This run uses the IHP SG13G2 PDK with a modified .lib file. The gates' delay, capacitance and power values were changed, so the results differ from those of the original IHP SG13G2. The other PDK files (.lef, .gds, wire RC) are unchanged.

$ cat src/rtl/glm_model_store.sv
// Packs 32-bit model words into 512-bit BRAM lines, 16 lanes per line, lane 0 in the LSBs.
// Optional dropped-word counter port enabled by GLM_MODEL_STORE_DROPCNT_EN.
module glm_model_store #(
  parameter int ADDR_WIDTH = 10
) (
  input  logic                  clk,
  input  logic                  reset,
  input  logic                  op_start,
  output logic                  op_done,
  input  logic [ADDR_WIDTH-1:0] cfg_base,
  input  logic [31:0]           cfg_num_words,
  input  logic                  in_valid,
  input  logic [31:0]           in_data,
  output logic                  in_almostfull,
  output logic                  mem_we,
  output logic [ADDR_WIDTH-1:0] mem_waddr,
  output logic [511:0]          mem_wdata
`ifdef GLM_MODEL_STORE_DROPCNT_EN
  ,
  output logic [15:0]           drop_count
`endif
);

  typedef enum logic [1:0] {
    IDLE = 2'd0,
    PACK = 2'd1,
    DONE = 2'd2
  } state_t;

  state_t                r_state;
  state_t                w_next_state;
  logic [ADDR_WIDTH-1:0] r_line_addr;
  logic [31:0]           r_total;
  logic [31:0]           r_word_cnt;
  logic [3:0]            r_lane;
  logic [511:0]          r_buf;
  logic [511:0]          w_merged;
  logic                  w_accept;
  logic                  w_last;
  logic                  w_line_done;

  always_comb begin
    w_next_state = r_state;
    w_accept     = 1'b0;
    w_merged     = r_buf;
    w_merged[{r_lane, 5'd0} +: 32] = in_data;
    w_last       = (r_word_cnt == r_total - 32'd1);
    w_line_done  = (r_lane == 4'd15) || w_last;
    case (r_state)
      IDLE: begin
        if (op_start) begin
          w_next_state = (cfg_num_words == 32'd0) ? DONE : PACK;
        end
      end
      PACK: begin
        if (in_valid) begin
          w_accept = 1'b1;
          if (w_last) begin
            w_next_state = DONE;
          end
        end
      end
      DONE:    w_next_state = IDLE;
      default: w_next_state = IDLE;
    endcase
  end

  always_ff @(posedge clk or posedge reset) begin
    if (reset) begin
      r_state       <= IDLE;
      r_line_addr   <= '0;
      r_total       <= '0;
      r_word_cnt    <= '0;
      r_lane        <= '0;
      r_buf         <= '0;
      op_done       <= 1'b0;
      in_almostfull <= 1'b1;
      mem_we        <= 1'b0;
      mem_waddr     <= '0;
      mem_wdata     <= '0;
    end else begin
      r_state       <= w_next_state;
      in_almostfull <= (w_next_state != PACK);
      mem_we        <= 1'b0;
      op_done       <= 1'b0;
      case (r_state)
        IDLE: begin
          if (op_start) begin
            r_line_addr <= cfg_base;
            r_total     <= cfg_num_words;
            r_word_cnt  <= '0;
            r_lane      <= '0;
            r_buf       <= '0;
          end
        end
        PACK: begin
          if (w_accept) begin
            r_word_cnt <= r_word_cnt + 32'd1;
            // A line closes on lane 15 or on the final word; the buffer restarts
            // zeroed so a short last line carries zeros in its unused lanes.
            if (w_line_done) begin
              mem_we      <= 1'b1;
              mem_wdata   <= w_merged;
              mem_waddr   <= r_line_addr;
              r_line_addr <= r_line_addr + 1'b1;
              r_lane      <= '0;
              r_buf       <= '0;
            end else begin
              r_buf  <= w_merged;
              r_lane <= r_lane + 4'd1;
            end
          end
        end
        DONE:    op_done <= 1'b1;
        default: ;
      endcase
    end
  end

`ifdef GLM_MODEL_STORE_DROPCNT_EN
  always_ff @(posedge clk or posedge reset) begin
    if (reset) begin
      drop_count <= '0;
    end else if (r_state == IDLE && op_start) begin
      drop_count <= '0;
    end else if (in_valid && r_state != PACK && drop_count != 16'hFFFF) begin
      drop_count <= drop_count + 16'd1;
    end
  end
`endif

endmodule

$ cat config.mk
export PLATFORM = ihp-sg13g2
export DESIGN_NAME = glm_model_store
export DESIGN_NICKNAME = d
export VERILOG_FILES = /design/src/rtl/glm_model_store.sv
export SDC_FILE = /design/constraint.sdc
export NUM_CORES = 2
export LEC_CHECK = 0
export ABC_AREA = 1
export BUFFER_PORTS_ARGS = -buffer_cell sg13g2_buf_2
export CORE_MARGIN = 22
export CORE_UTILIZATION = 40
export DETAILED_ROUTE_END_ITERATION = 10
export LIB_FILES = /design/modified/sg13g2_stdcell_typ_1p20V_25C.lib
export PLACE_DENSITY_LB_ADDON = 0.05
export SLEW_MARGIN = 20
export SYNTH_ARGS = -nofsm -noshare
export SYNTH_HDL_FRONTEND = slang
export SYNTH_SLANG_ARGS = --single-unit
$ cat constraint.sdc
create_clock -name clk -period 30.3 [get_ports clk]
set_input_delay 1.515 -clock clk [delete_from_list [all_inputs] [get_ports clk]]
set_output_delay 1.515 -clock clk [all_outputs]
set_load 0.005 [all_outputs]
$ cat ihp-sg13g2_excerpts/config.mk
# Excerpt of ihp-sg13g2/config.mk
# The design's config.mk overrides what is set with ?=.
export DONT_USE_CELLS += \
sg13g2_lgcp_1 \
sg13g2_sighold \
sg13g2_slgcp_1 \
sg13g2_dfrbp_2
export IO_PLACER_V ?= Metal2
export IO_PLACER_H ?= Metal3
export CORE_MARGIN ?= 17.5
export PLACE_DENSITY ?= 0.65
export MIN_ROUTING_LAYER    ?= Metal2
export MAX_ROUTING_LAYER    ?= Metal5
$ cat ihp-sg13g2_excerpts/tech.lef
# Excerpt of ihp-sg13g2/lef/sg13g2_tech.lef
LAYER Metal2
  TYPE ROUTING ;
  DIRECTION VERTICAL ;
  PITCH 0.48 ;
  WIDTH 0.20 ;
END Metal2
LAYER Metal3
  TYPE ROUTING ;
  DIRECTION HORIZONTAL ;
  PITCH 0.42 ;
  WIDTH 0.20 ;
END Metal3
LAYER Metal4
  TYPE ROUTING ;
  DIRECTION VERTICAL ;
  PITCH 0.48 ;
  WIDTH 0.20 ;
END Metal4
LAYER Metal5
  TYPE ROUTING ;
  DIRECTION HORIZONTAL ;
  PITCH 0.42 ;
  WIDTH 0.20 ;
END Metal5
# Excerpt of ihp-sg13g2/lef/sg13g2_stdcell.lef
SITE CoreSite
  CLASS CORE ;
  SIZE 0.48 BY 3.78 ;
END CoreSite
$ cat ihp-sg13g2_excerpts/setRC.tcl
# Excerpt of ihp-sg13g2/setRC.tcl
# kohm/um and pF/um, for estimates until the routed wires are extracted.
set_layer_rc -layer Metal2 -resistance 2.53519E-03 -capacitance 1.69121E-04
set_layer_rc -layer Metal3 -resistance 1.54329E-03 -capacitance 1.82832E-04
set_layer_rc -layer Metal4 -resistance 6.31424E-04 -capacitance 1.66454E-04
set_layer_rc -layer Metal5 -resistance 6.84051E-04 -capacitance 8.57431E-05
set_wire_rc -signal -resistance 2.07259E-03 -capacitance 1.73072E-04
set_wire_rc -clock -resistance 2.48603E-03 -capacitance 1.44812E-04
$ cat ihp-sg13g2_excerpts/modified/cells.lib
/* modified .lib: these are not the original PDK's values */
/* Excerpt of the modified library that the flow read. It holds, for a selection of cell families,
   the type with the most instances after synthesis. It also covers part of the worst setup path
   after synthesis. Some of that path's arcs have their delay table, with only the index points near
   the path's slews and loads. Further tables are examples, with their first few index points only.
   Everything else is left out. */
/* /design/modified/sg13g2_stdcell_typ_1p20V_25C.lib (modified) */
library (sg13g2_stdcell_typ_1p20V_25C) {
  delay_model : table_lookup;
  capacitive_load_unit (1,pf);
  leakage_power_unit : "1pW";
  time_unit : "1ns";
  voltage_unit : "1V";
  nom_voltage : 1.2;
  power_lut_template (POWER_7x7ds1) {
    variable_1 : input_transition_time;
    variable_2 : total_output_net_capacitance;
  }
  lu_table_template (TIMING_DELAY_7x7ds1) {
    variable_1 : input_net_transition;
    variable_2 : total_output_net_capacitance;
  }
  power_lut_template (passive_POWER_7x1ds1) {
    variable_1 : input_transition_time;
  }
  cell (sg13g2_a22oi_1) {
    area : 10.8486;
    cell_leakage_power : 66.6552;
    pin (Y) {
      direction : "output";
      function : "!((A1*A2)+(B1*B2))";
      timing () {
        related_pin : "A1";
        timing_sense : negative_unate;
        timing_type : combinational;
        cell_rise (TIMING_DELAY_7x7ds1) {
          index_1 ("0.0186, 0.0966, 0.174");
          index_2 ("0.001, 0.0234, 0.039");
          values ( \
            "0.0670534, 0.230082, 0.341919", \
            "0.101715, 0.271381, 0.383681", \
            "0.122327, 0.305758, 0.419062" \
          );
        }
      }
    }
    pin (A1) {
      direction : "input";
      capacitance : 0.00328983;
      rise_capacitance : 0.0032654;
      fall_capacitance : 0.00331425;
    }
    pin (A2) {
      direction : "input";
      capacitance : 0.00328143;
      rise_capacitance : 0.00333588;
      fall_capacitance : 0.00322699;
    }
    pin (B1) {
      direction : "input";
      capacitance : 0.00322014;
      rise_capacitance : 0.00336555;
      fall_capacitance : 0.00307474;
    }
    pin (B2) {
      direction : "input";
      capacitance : 0.00319631;
      rise_capacitance : 0.00326352;
      fall_capacitance : 0.00312912;
    }
  }
  cell (sg13g2_buf_1) {
    area : 7.2576;
    cell_leakage_power : 90.4599;
    pin (X) {
      direction : "output";
      function : "A";
      timing () {
        related_pin : "A";
        timing_sense : positive_unate;
        timing_type : combinational;
        cell_rise (TIMING_DELAY_7x7ds1) {
          index_1 ("0.0186, 0.0966, 0.174");
          index_2 ("0.001, 0.0234, 0.039, 0.0648, 0.108");
          values ( \
            "0.055168, 0.128, 0.176369, 0.256209, 0.389576", \
            "0.0921015, 0.165643, 0.214091, 0.293806, 0.427377", \
            "0.115205, 0.189565, 0.237921, 0.31777, 0.451162" \
          );
        }
        cell_fall (TIMING_DELAY_7x7ds1) {
          index_1 ("0.0186, 0.0966");
          index_2 ("0.001, 0.0234, 0.039");
          values ( \
            "0.0584951, 0.119759, 0.158479", \
            "0.0948842, 0.157771, 0.196564" \
          );
        }
      }
    }
    pin (A) {
      direction : "input";
      capacitance : 0.00258026;
      rise_capacitance : 0.00261371;
      fall_capacitance : 0.00254682;
    }
  }
  cell (sg13g2_dfrbpq_1) {
    area : 48.9888;
    cell_leakage_power : 336.941;
    pin (Q) {
      direction : "output";
      function : "IQ";
      timing () {
        related_pin : "CLK";
        timing_sense : non_unate;
        timing_type : rising_edge;
        cell_rise (TIMING_DELAY_7x7ds1) {
          index_1 ("0.0186, 0.0966");
          index_2 ("0.001, 0.0234");
          values ( \
            "0.126613, 0.17946", \
            "0.157045, 0.210359" \
          );
        }
      }
    }
    pin (CLK) {
      direction : "input";
      capacitance : 0.00340671;
      rise_capacitance : 0.0036523;
      fall_capacitance : 0.00312018;
      internal_power () {
        rise_power (passive_POWER_7x1ds1) {
          index_1 ("0.0186, 0.0966, 0.174");
          values ( \
            "0.0135876, 0.0131124, 0.0131449" \
          );
        }
      }
    }
    pin (D) {
      direction : "input";
      capacitance : 0.00174613;
      rise_capacitance : 0.00173372;
      fall_capacitance : 0.00175856;
    }
    pin (RESET_B) {
      direction : "input";
      capacitance : 0.00625659;
      rise_capacitance : 0.00626881;
      fall_capacitance : 0.00624641;
    }
    ff (IQ,IQN) {
      clear : "RESET_B'";
      clocked_on : "CLK";
      next_state : "D";
    }
  }
  cell (sg13g2_inv_1) {
    area : 5.4432;
    cell_leakage_power : 45.3623;
    pin (Y) {
      direction : "output";
      function : "!(A)";
      timing () {
        related_pin : "A";
        timing_sense : negative_unate;
        timing_type : combinational;
        cell_rise (TIMING_DELAY_7x7ds1) {
          index_1 ("0.0186, 0.0966, 0.174");
          index_2 ("0.001, 0.0234");
          values ( \
            "0.0203591, 0.0840479", \
            "0.0394351, 0.126105", \
            "0.0489647, 0.15942" \
          );
        }
      }
    }
    pin (A) {
      direction : "input";
      capacitance : 0.00283878;
      rise_capacitance : 0.00289001;
      fall_capacitance : 0.00278755;
    }
  }
  cell (sg13g2_mux2_1) {
    area : 18.144;
    cell_leakage_power : 123.169;
    pin (X) {
      direction : "output";
      function : "(!S*A0)+(S*A1)";
      timing () {
        related_pin : "A0";
        timing_sense : positive_unate;
        timing_type : combinational;
        cell_rise (TIMING_DELAY_7x7ds1) {
          index_1 ("0.0186, 0.0966, 0.174");
          index_2 ("0.001, 0.0234");
          values ( \
            "0.0824283, 0.156109", \
            "0.119481, 0.193509", \
            "0.144695, 0.219655" \
          );
        }
      }
    }
    pin (A0) {
      direction : "input";
      capacitance : 0.00328105;
      rise_capacitance : 0.00333115;
      fall_capacitance : 0.00323093;
    }
    pin (A1) {
      direction : "input";
      capacitance : 0.00340384;
      rise_capacitance : 0.00345374;
      fall_capacitance : 0.00335394;
    }
    pin (S) {
      direction : "input";
      capacitance : 0.00595937;
      rise_capacitance : 0.00601398;
      fall_capacitance : 0.00590476;
    }
  }
  cell (sg13g2_nand2_1) {
    area : 7.2576;
    cell_leakage_power : 47.1224;
    pin (Y) {
      direction : "output";
      function : "!(A*B)";
      timing () {
        related_pin : "B";
        timing_sense : negative_unate;
        timing_type : combinational;
        cell_rise (TIMING_DELAY_7x7ds1) {
          index_1 ("0.0186, 0.0966, 0.174");
          index_2 ("0.001, 0.0234");
          values ( \
            "0.0211833, 0.0721896", \
            "0.0417893, 0.106778", \
            "0.0527503, 0.13448" \
          );
        }
      }
      internal_power () {
        related_pin : "B";
        rise_power (POWER_7x7ds1) {
          index_1 ("0.0186, 0.0966");
          index_2 ("0.001, 0.0234, 0.039");
          values ( \
            "0.00303068, 0.0032599, 0.00322156", \
            "0.00279366, 0.0030484, 0.00305648" \
          );
        }
      }
    }
    pin (A) {
      direction : "input";
      capacitance : 0.00300137;
      rise_capacitance : 0.00304475;
      fall_capacitance : 0.00295799;
    }
    pin (B) {
      direction : "input";
      capacitance : 0.00309724;
      rise_capacitance : 0.00321987;
      fall_capacitance : 0.00297461;
    }
  }
  cell (sg13g2_nand3_1) {
    area : 9.072;
    pin (Y) {
      direction : "output";
      function : "!(A*B*C)";
      timing () {
        related_pin : "B";
        timing_sense : negative_unate;
        timing_type : combinational;
        cell_fall (TIMING_DELAY_7x7ds1) {
          index_1 ("0.0966, 0.174, 0.3294");
          index_2 ("0.001, 0.0234");
          values ( \
            "0.0634407, 0.178452", \
            "0.0771495, 0.203689", \
            "0.0956336, 0.246822" \
          );
        }
      }
      timing () {
        related_pin : "C";
        timing_sense : negative_unate;
        timing_type : combinational;
        cell_fall (TIMING_DELAY_7x7ds1) {
          index_1 ("0.0186, 0.0966, 0.174");
          index_2 ("0.001, 0.0234");
          values ( \
            "0.0457209, 0.15401", \
            "0.0663143, 0.17901", \
            "0.0799112, 0.200146" \
          );
        }
      }
    }
    pin (A) {
      direction : "input";
      capacitance : 0.00299496;
      rise_capacitance : 0.00303237;
      fall_capacitance : 0.00295755;
    }
    pin (B) {
      direction : "input";
      capacitance : 0.00312987;
      rise_capacitance : 0.00323951;
      fall_capacitance : 0.00302023;
    }
    pin (C) {
      direction : "input";
      capacitance : 0.00309834;
      rise_capacitance : 0.00322426;
      fall_capacitance : 0.00297241;
    }
  }
  cell (sg13g2_nor2_1) {
    area : 7.2576;
    cell_leakage_power : 65.5096;
    pin (Y) {
      direction : "output";
      function : "!(A+B)";
      timing () {
        related_pin : "A";
        timing_sense : negative_unate;
        timing_type : combinational;
        cell_fall (TIMING_DELAY_7x7ds1) {
          index_1 ("0.0186, 0.0966, 0.174, 0.3294");
          index_2 ("0.001, 0.0234");
          values ( \
            "0.0193632, 0.0590278", \
            "0.0396063, 0.0949002", \
            "0.0512149, 0.122157", \
            "0.0667519, 0.163278" \
          );
        }
      }
    }
    pin (A) {
      direction : "input";
      capacitance : 0.00343597;
      rise_capacitance : 0.00340376;
      fall_capacitance : 0.00346817;
    }
    pin (B) {
      direction : "input";
      capacitance : 0.00329854;
      rise_capacitance : 0.00338183;
      fall_capacitance : 0.00321523;
    }
  }
  cell (sg13g2_o21ai_1) {
    area : 9.072;
    cell_leakage_power : 63.32;
    pin (Y) {
      direction : "output";
      function : "!((A1+A2)*B1)";
      timing () {
        related_pin : "A1";
        timing_sense : negative_unate;
        timing_type : combinational;
        cell_rise (TIMING_DELAY_7x7ds1) {
          index_1 ("0.0186, 0.0966, 0.174");
          index_2 ("0.001, 0.0234");
          values ( \
            "0.0581521, 0.194555", \
            "0.082953, 0.222748", \
            "0.0990791, 0.246876" \
          );
        }
      }
      internal_power () {
        related_pin : "B1";
        rise_power (POWER_7x7ds1) {
          index_1 ("0.0186, 0.0966");
          index_2 ("0.001, 0.0234");
          values ( \
            "0.00289992, 0.00377931", \
            "0.0026373, 0.00337515" \
          );
        }
      }
    }
    pin (A1) {
      direction : "input";
      capacitance : 0.00384357;
      rise_capacitance : 0.00394917;
      fall_capacitance : 0.00373797;
    }
    pin (A2) {
      direction : "input";
      capacitance : 0.00380828;
      rise_capacitance : 0.0040214;
      fall_capacitance : 0.00359517;
    }
    pin (B1) {
      direction : "input";
      capacitance : 0.00365898;
      rise_capacitance : 0.00376157;
      fall_capacitance : 0.00355639;
    }
  }
  cell (sg13g2_xnor2_1) {
    area : 14.5152;
    cell_leakage_power : 181.133;
    pin (Y) {
      direction : "output";
      function : "!(A^B)";
      timing () {
        related_pin : "A";
        timing_sense : non_unate;
        timing_type : combinational;
        cell_rise (TIMING_DELAY_7x7ds1) {
          index_1 ("0.0186, 0.0966, 0.174");
          index_2 ("0.001, 0.0234, 0.039");
          values ( \
            "0.0571159, 0.195736, 0.290164", \
            "0.0860347, 0.229512, 0.324323", \
            "0.104, 0.258685, 0.354315" \
          );
        }
      }
    }
    pin (A) {
      direction : "input";
      capacitance : 0.00590288;
      rise_capacitance : 0.00593773;
      fall_capacitance : 0.00586803;
    }
    pin (B) {
      direction : "input";
      capacitance : 0.00534273;
      rise_capacitance : 0.00536509;
      fall_capacitance : 0.00532036;
    }
  }
}
Results with the modified .lib:
# == Word-level counts from Yosys, hierarchy flattened ==
# Index checks and enable logic that the tools add are counted.
# op_classes
n_addsub,5
multipliers,0
div_mod_pow,0
magnitude_cmp,0
eq_ne,8
shift,2
n_mux,27
bitwise,0
n_reduce_logical,8
# op_table
cell,count
$mux W512,3
$pmux W512 S2,1
$bwmux W512,1
$shift A32 B11 Y512 const A,1
$shiftx A32 B11 Y512,1
$mux W32,2
$pmux W32 S2,1
$add A32 B1 Y32 const B,1
$eq A32 B32 Y1,1
$logic_not A32 Y1,1
$sub A32 B1 Y32 const B,1
$mux W10,3
$pmux W10 S2,1
$mux W4,3
$neg A9 Y11,1
$add A10 B1 Y10 const B,1
$mux W2,4
$pmux W4 S2,1
$mux W1,6
$ne A2 B2 Y1 const B,3
$reduce_and A3 Y1,2
$add A4 B1 Y4 const B,1
$eq A4 B4 Y1 const B,1
$pmux W2 S2,1
other kinds (8),8
# totals
reg_bits,1117
latchBits,0
mem_bits_rw,0
romBits,0
inputBits,78
mem_count,0

# == Depth between registers and ports, before layout ==
# logic_depth
depth_word,6
mapped_depth,33

# == Least setup slack after synthesis ==
# Ideal clock, no wire load.
# synth_timing
kind,in2reg
from,in op_start
to,reg r_line_addr[0]
setup_ps,94
t_arrival_ps,2699
required_time_ps,30206
path_slack_ps,27507
cell_stages,12
n_path_buf,6
cell_sequence,nand3_1 > buf_1 > inv_1 > buf_1 > nor2_1 > buf_1 > inv_1 > buf_1 > buf_1 > buf_1 > nand3_1 > nand2_1
# synth_between
elab_chain_cells,2
# synth_lines
item,line,text
start: declaration,8,"input logic op_start,"
$ne A2 B2 Y1 (no line),n/a,
$reduce_and A4 Y1 (no line),n/a,
end signal: assignment,89,r_line_addr <= cfg_base;
end signal: assignment,105,r_line_addr <= r_line_addr + 1'b1;
end: declaration,32,logic [ADDR_WIDTH-1:0] r_line_addr;
# No other way between the ends.
# A chain may end at the register's enable or synchronous reset.

# == Worst setup path in the final report ==
# layout_timing
from,reg r_total[1]
to,reg mem_wdata[394]
# layout_between
elab_chain_cells,4
# layout_lines
item,line,text
start: declaration,33,logic [31:0] r_total;
start signal: assignment,90,r_total <= cfg_num_words;
$sub A32 B1 Y32,47,w_last = (r_word_cnt == r_total - 32'd1);
$eq A32 B32 Y1,47,
$logic_or A1 B1 Y1,48,w_line_done = (r_lane == 4'd15) || w_last;
$reduce_and A3 Y1 (no line),n/a,
end signal: assignment,103,mem_wdata <= w_merged;
end: declaration,17,output logic [511:0] mem_wdata
# No other way between the ends.

# == The excerpt's cells in the synthesized netlist ==
# synth_cells_by_type
cell,count,area_um2
nand2_1,1662,12062.1
o21ai_1,1294,11739.2
dfrbpq_1,1117,54720.5
inv_1,510,2776.0
nor2_1,350,2540.2
buf_1,286,2075.7
a22oi_1,225,2440.9
nand3_1,90,816.5
xnor2_1,9,130.6
mux2_1,5,90.7
types not in the excerpt (16),673,9645.4
all cells,6221,99037.8

# == Slew, load and delay along the worst setup path after synthesis ==
# Ideal clock, no wire load.
# synth_launch
kind,in2reg
input_arrival_ns,1.5150
# synth_arcs
cell,pins,edges,in_slew_ns,load_pF,cell_delay_ns
nand3_1,C -> Y,rise -> fall,0.0000,0.0026,0.0482
buf_1,A -> X,fall -> fall,0.0392,0.0053,0.0800
inv_1,A -> Y,fall -> rise,0.0306,0.0026,0.0281
buf_1,A -> X,rise -> rise,0.0213,0.0223,0.1257
nor2_1,A -> Y,rise -> fall,0.1102,0.0026,0.0457
buf_1,A -> X,fall -> fall,0.0282,0.0241,0.1261
inv_1,A -> Y,fall -> rise,0.0909,0.0026,0.0442
buf_1,A -> X,rise -> rise,0.0337,0.0274,0.1476
buf_1,A -> X,rise -> rise,0.1328,0.0272,0.1887
buf_1,A -> X,rise -> rise,0.1328,0.0394,0.2266
nand3_1,B -> Y,rise -> fall,0.1873,0.0030,0.0901
nand2_1,B -> Y,fall -> rise,0.0565,0.0017,0.0331
# synth_path_end
t_arrival_ns,2.6990
required_time_ns,30.2056
path_slack_ns,27.5066

Results with the modified .lib:
==> out/metrics.csv <==
stage,metric,value,unit
routing,wl_per_cell,36.0,um
routing,first_pass_iters,7,
routing,drt_iter0_drc,2543,
pwr,switching_share,23.5,%
placement,dp_slack,25.31,ns
grt,grt_max_degree,17,
clock_tree,cts_resized,0,
grt,overflow,0,
placement,place_hpwl,203000,um
logic_synthesis,ys_ff_latch,1117,
logic_synthesis,netlist_instances,6221,
clock_tree,clock-sinks,1117,
pwr,switchingPower,1.63,mW
status,status,finished with violations,
routing,drc,0,
placement,gp_congestion,0.558,
timing,period_minus_slack,4.91,ns
grt,grt_use_total,11.3,%
floorplan,initial_core_util,40.2,%
timing,drv_fanout,1,
timing,fin_skew,0.0265,ns
setup_path,end_kind,flop,
timing,setup_tns,0,ns
placement,io_buffers,602,
flow_run,maxCapViolations,0,
setup_path,reg2regPathDepth,32,
floorplan,rows,131,
setup_path,worstPathRequired,30.70,ns
clock_tree,postCtsHoldBufs,0,
setup_path,cpMostUsedCell,buf_1,
logic_synthesis,ys_warn_count,1,
setup_path,reg2reg_from,r_total[1],
clock_tree,cts.path.max_buffers,4,
timing,hold_viol,0,
routing,num_vias,45666,
timing,rsz0062_at_grt,false,
floorplan,n_tap_cell,0,
pwr,leakagePower,4440,nW
clock_tree,clkTransAtPathRegs,0.03,ns
routing,routed_via_density,6.20,
setup_path,cp_slowest_cell,buf_1,
setup_path,cpPeakStageDelay,0.29,ns
timing,fmax,204,MHz
grt,grt_pass1_wl,379000,um
clock_tree,clock-root-buffer,buf_16,
timing,slew_violations,0,
setup_path,critPathCapture,mem_wdata[394],
setup_path,cp_max_fo,8,
timing,worst_slew_margin_rel,69.1,%
setup_path,startpoint,r_total[1],
clock_tree,cts_buffers,189,
status,failed_checks,fanout limit,
timing,tightest_slew,0.774,ns
grt,grt_pass1_vias,47345,
logic_synthesis,synth_nets,6299,
finish,syn_to_final_growth,13.4,%
pwr,ir_drop,1650,uV
timing,setup_viol,0,
routing,antenna_left,0,
grt,grt_antenna_before_repair,7,
floorplan,dieArea,293000,um2
logic_synthesis,ys_types,26,
clock_tree,htreeDepth,5,
pwr,power_frac_comb,22.8,%
routing,drt_wl_total,265000,um
finish,drive_gt1_share,11.2,%
clock_tree,insertion_delay,0.52,ns
setup_path,cp-start-kind,flop,
floorplan,coreArea,246000,um2
finish,final_common_cell,nand2_1,
floorplan,die_width,542,um
pwr,seqPwrFrac,52.3,%
clock_tree,cts_setup_buffers,0,
setup_path,path_class,reg -> reg,
setup_path,arrival,5.32,ns
finish,layout_common_cells,"1662 x nand2_1, 1294 x o21ai_1, 1117 x dfrbpq_1",
worst_hold_path,hold_path_class,reg -> reg,
logic_synthesis,yosysSeqAreaShare,55.3,%
floorplan,io_pins,603,
pwr,power.share.clock,24.9,%
timing,period_share,16.2,%
setup_path,reg2reg_to,mem_wdata[394],
logic_synthesis,syn_area,99000,um2
setup_path,worst-r2r-setup-slack,25.39,ns
logic_synthesis,postSynthAreaPerCell,15.9,um2
pwr,power.internal,5.30,mW
finish,fin_nets,7430,
clock_tree,tritoncts,done,
pwr,power.density,61.7,nW/um2
floorplan,die_h,542,um
timing,finalWorstSetupSlack,25.39,ns
==> how the worst min path moves through the flow <==
stage | start | end | slack, ns | cells after the start
finish | r_state[0] | op_done | 0.21 | 1
global route | r_state[0] | op_done | 0.21 | 1
CTS | r_state[0] | op_done | 0.21 | 1
detailed placement | r_state[0] | op_done | 0.19 | 1
global placement | r_state[0] | op_done | 0.20 | 1
floorplan | r_state[0] | op_done | 0.19 | 1
==> Yosys cell counts <==
master / count / area share [%]
nor3_2: 7 / 0.12
buf_16: 61 / 2.8
inv_1: 510 / 2.8
nor4_1: 11 / 0.12
nand3_1: 90 / 0.82
buf_1: 286 / 2.1
buf_4: 60 / 0.88
nor2_1: 350 / 2.6
a21oi_1: 68 / 0.62
o21ai_1: 1294 / 12
inv_2: 1 / 0.0073
dfrbpq_1: 1117 / 55
buf_2: 4 / 0.037
nand4_1: 9 / 0.099
a22oi_1: 225 / 2.5
mux2_1: 5 / 0.092
nand2_2: 6 / 0.066
xor2_1: 1 / 0.015
nand2_1: 1662 / 12
nand2b_1: 353 / 3.2
nor2_2: 3 / 0.033
nand3b_1: 6 / 0.077
xnor2_1: 9 / 0.13
buf_8: 60 / 1.4
nor2b_1: 3 / 0.027
nor3_1: 20 / 0.18
==> kinds of logic (layout without fill, tap and decap cells) <==
kind of cell	after synthesis	count (layout)	synth area share [%]
muxes	5	5	0.0916
AOI/OAI and AO/OA	1587	1587	14.9
and+or+nand+nor	2520	2520	19.5
DFF	1117	1117	55.3
xor gates and xnor gates	10	10	0.147
buffers and inverters	982	2124	10.0
other	0	1	0
==> flip-flops by register name, indices dropped and copies added, names as in the netlist <==
signal         count
in_almostfull      1
mem_waddr         10
mem_wdata        512
mem_we             1
op_done            1
r_buf            512
r_lane             4
r_line_addr       10
r_state            2
r_total           32
r_word_cnt        32
==> power groups by stage <==
stage               sequential (mW)  combinational, mW  clock, mW
floorplan                      3.80               1.03          0
global placement               3.65               1.59          0
detailed placement             3.65               1.59          0
CTS                            3.63               1.60       1.73
global route                   3.67               1.75       1.79
finish                         3.63               1.58       1.73
==> layout make-up <==
cell class	instances	area, um2
repair buffers	1411	11300
fillers	14866	134000
inverters	511	2780
clock inverters	1	10.9
flip-flops and latches	1117	54700
clock buffers	201	9120
diodes	1	5.44
multi-input cells	4122	34400
==> per-stage QoR <==
step | instance area [um2] | hold slack, ns | cells | total power, mW | util [%]
after floorplan | 99000 | 0.185 | 6221 | 4.83 | -
after global placement | 103000 | 0.198 | 7161 | 5.24 | 41.9
after detailed placement | 103000 | 0.190 | 7161 | 5.24 | 41.9
after CTS | 112000 | 0.206 | 7363 | 6.96 | 45.6
after global routing | 112000 | 0.208 | 7363 | 7.21 | 45.6
final | 112000 | 0.205 | 7364 | 6.93 | 45.6
==> routing by layer <==
| layer | GRT usage [%] | up-vias | wire [um] |
|---|---|---|---|
| Metal5 | 0 | - | 139 |
| Metal4 | 0.192 | 20 | 6950 |
| Metal3 | 20.9 | 751 | 135000 |
| Metal2 | 24.5 | 21600 | 124000 |
| Metal1 | - | 23295 | - |
==> critical path, delay by kind of cell, from the launching register on <==
kind	cells	cell delay, ns
AOI/OAI and AO/OA	1	0.03
and+or+nand+nor	19	2.11
buffers and inverters	11	2.39
DFF	1	0.16
xor gates and xnor gates	1	0.12
(Power assumes the default switching activity.)
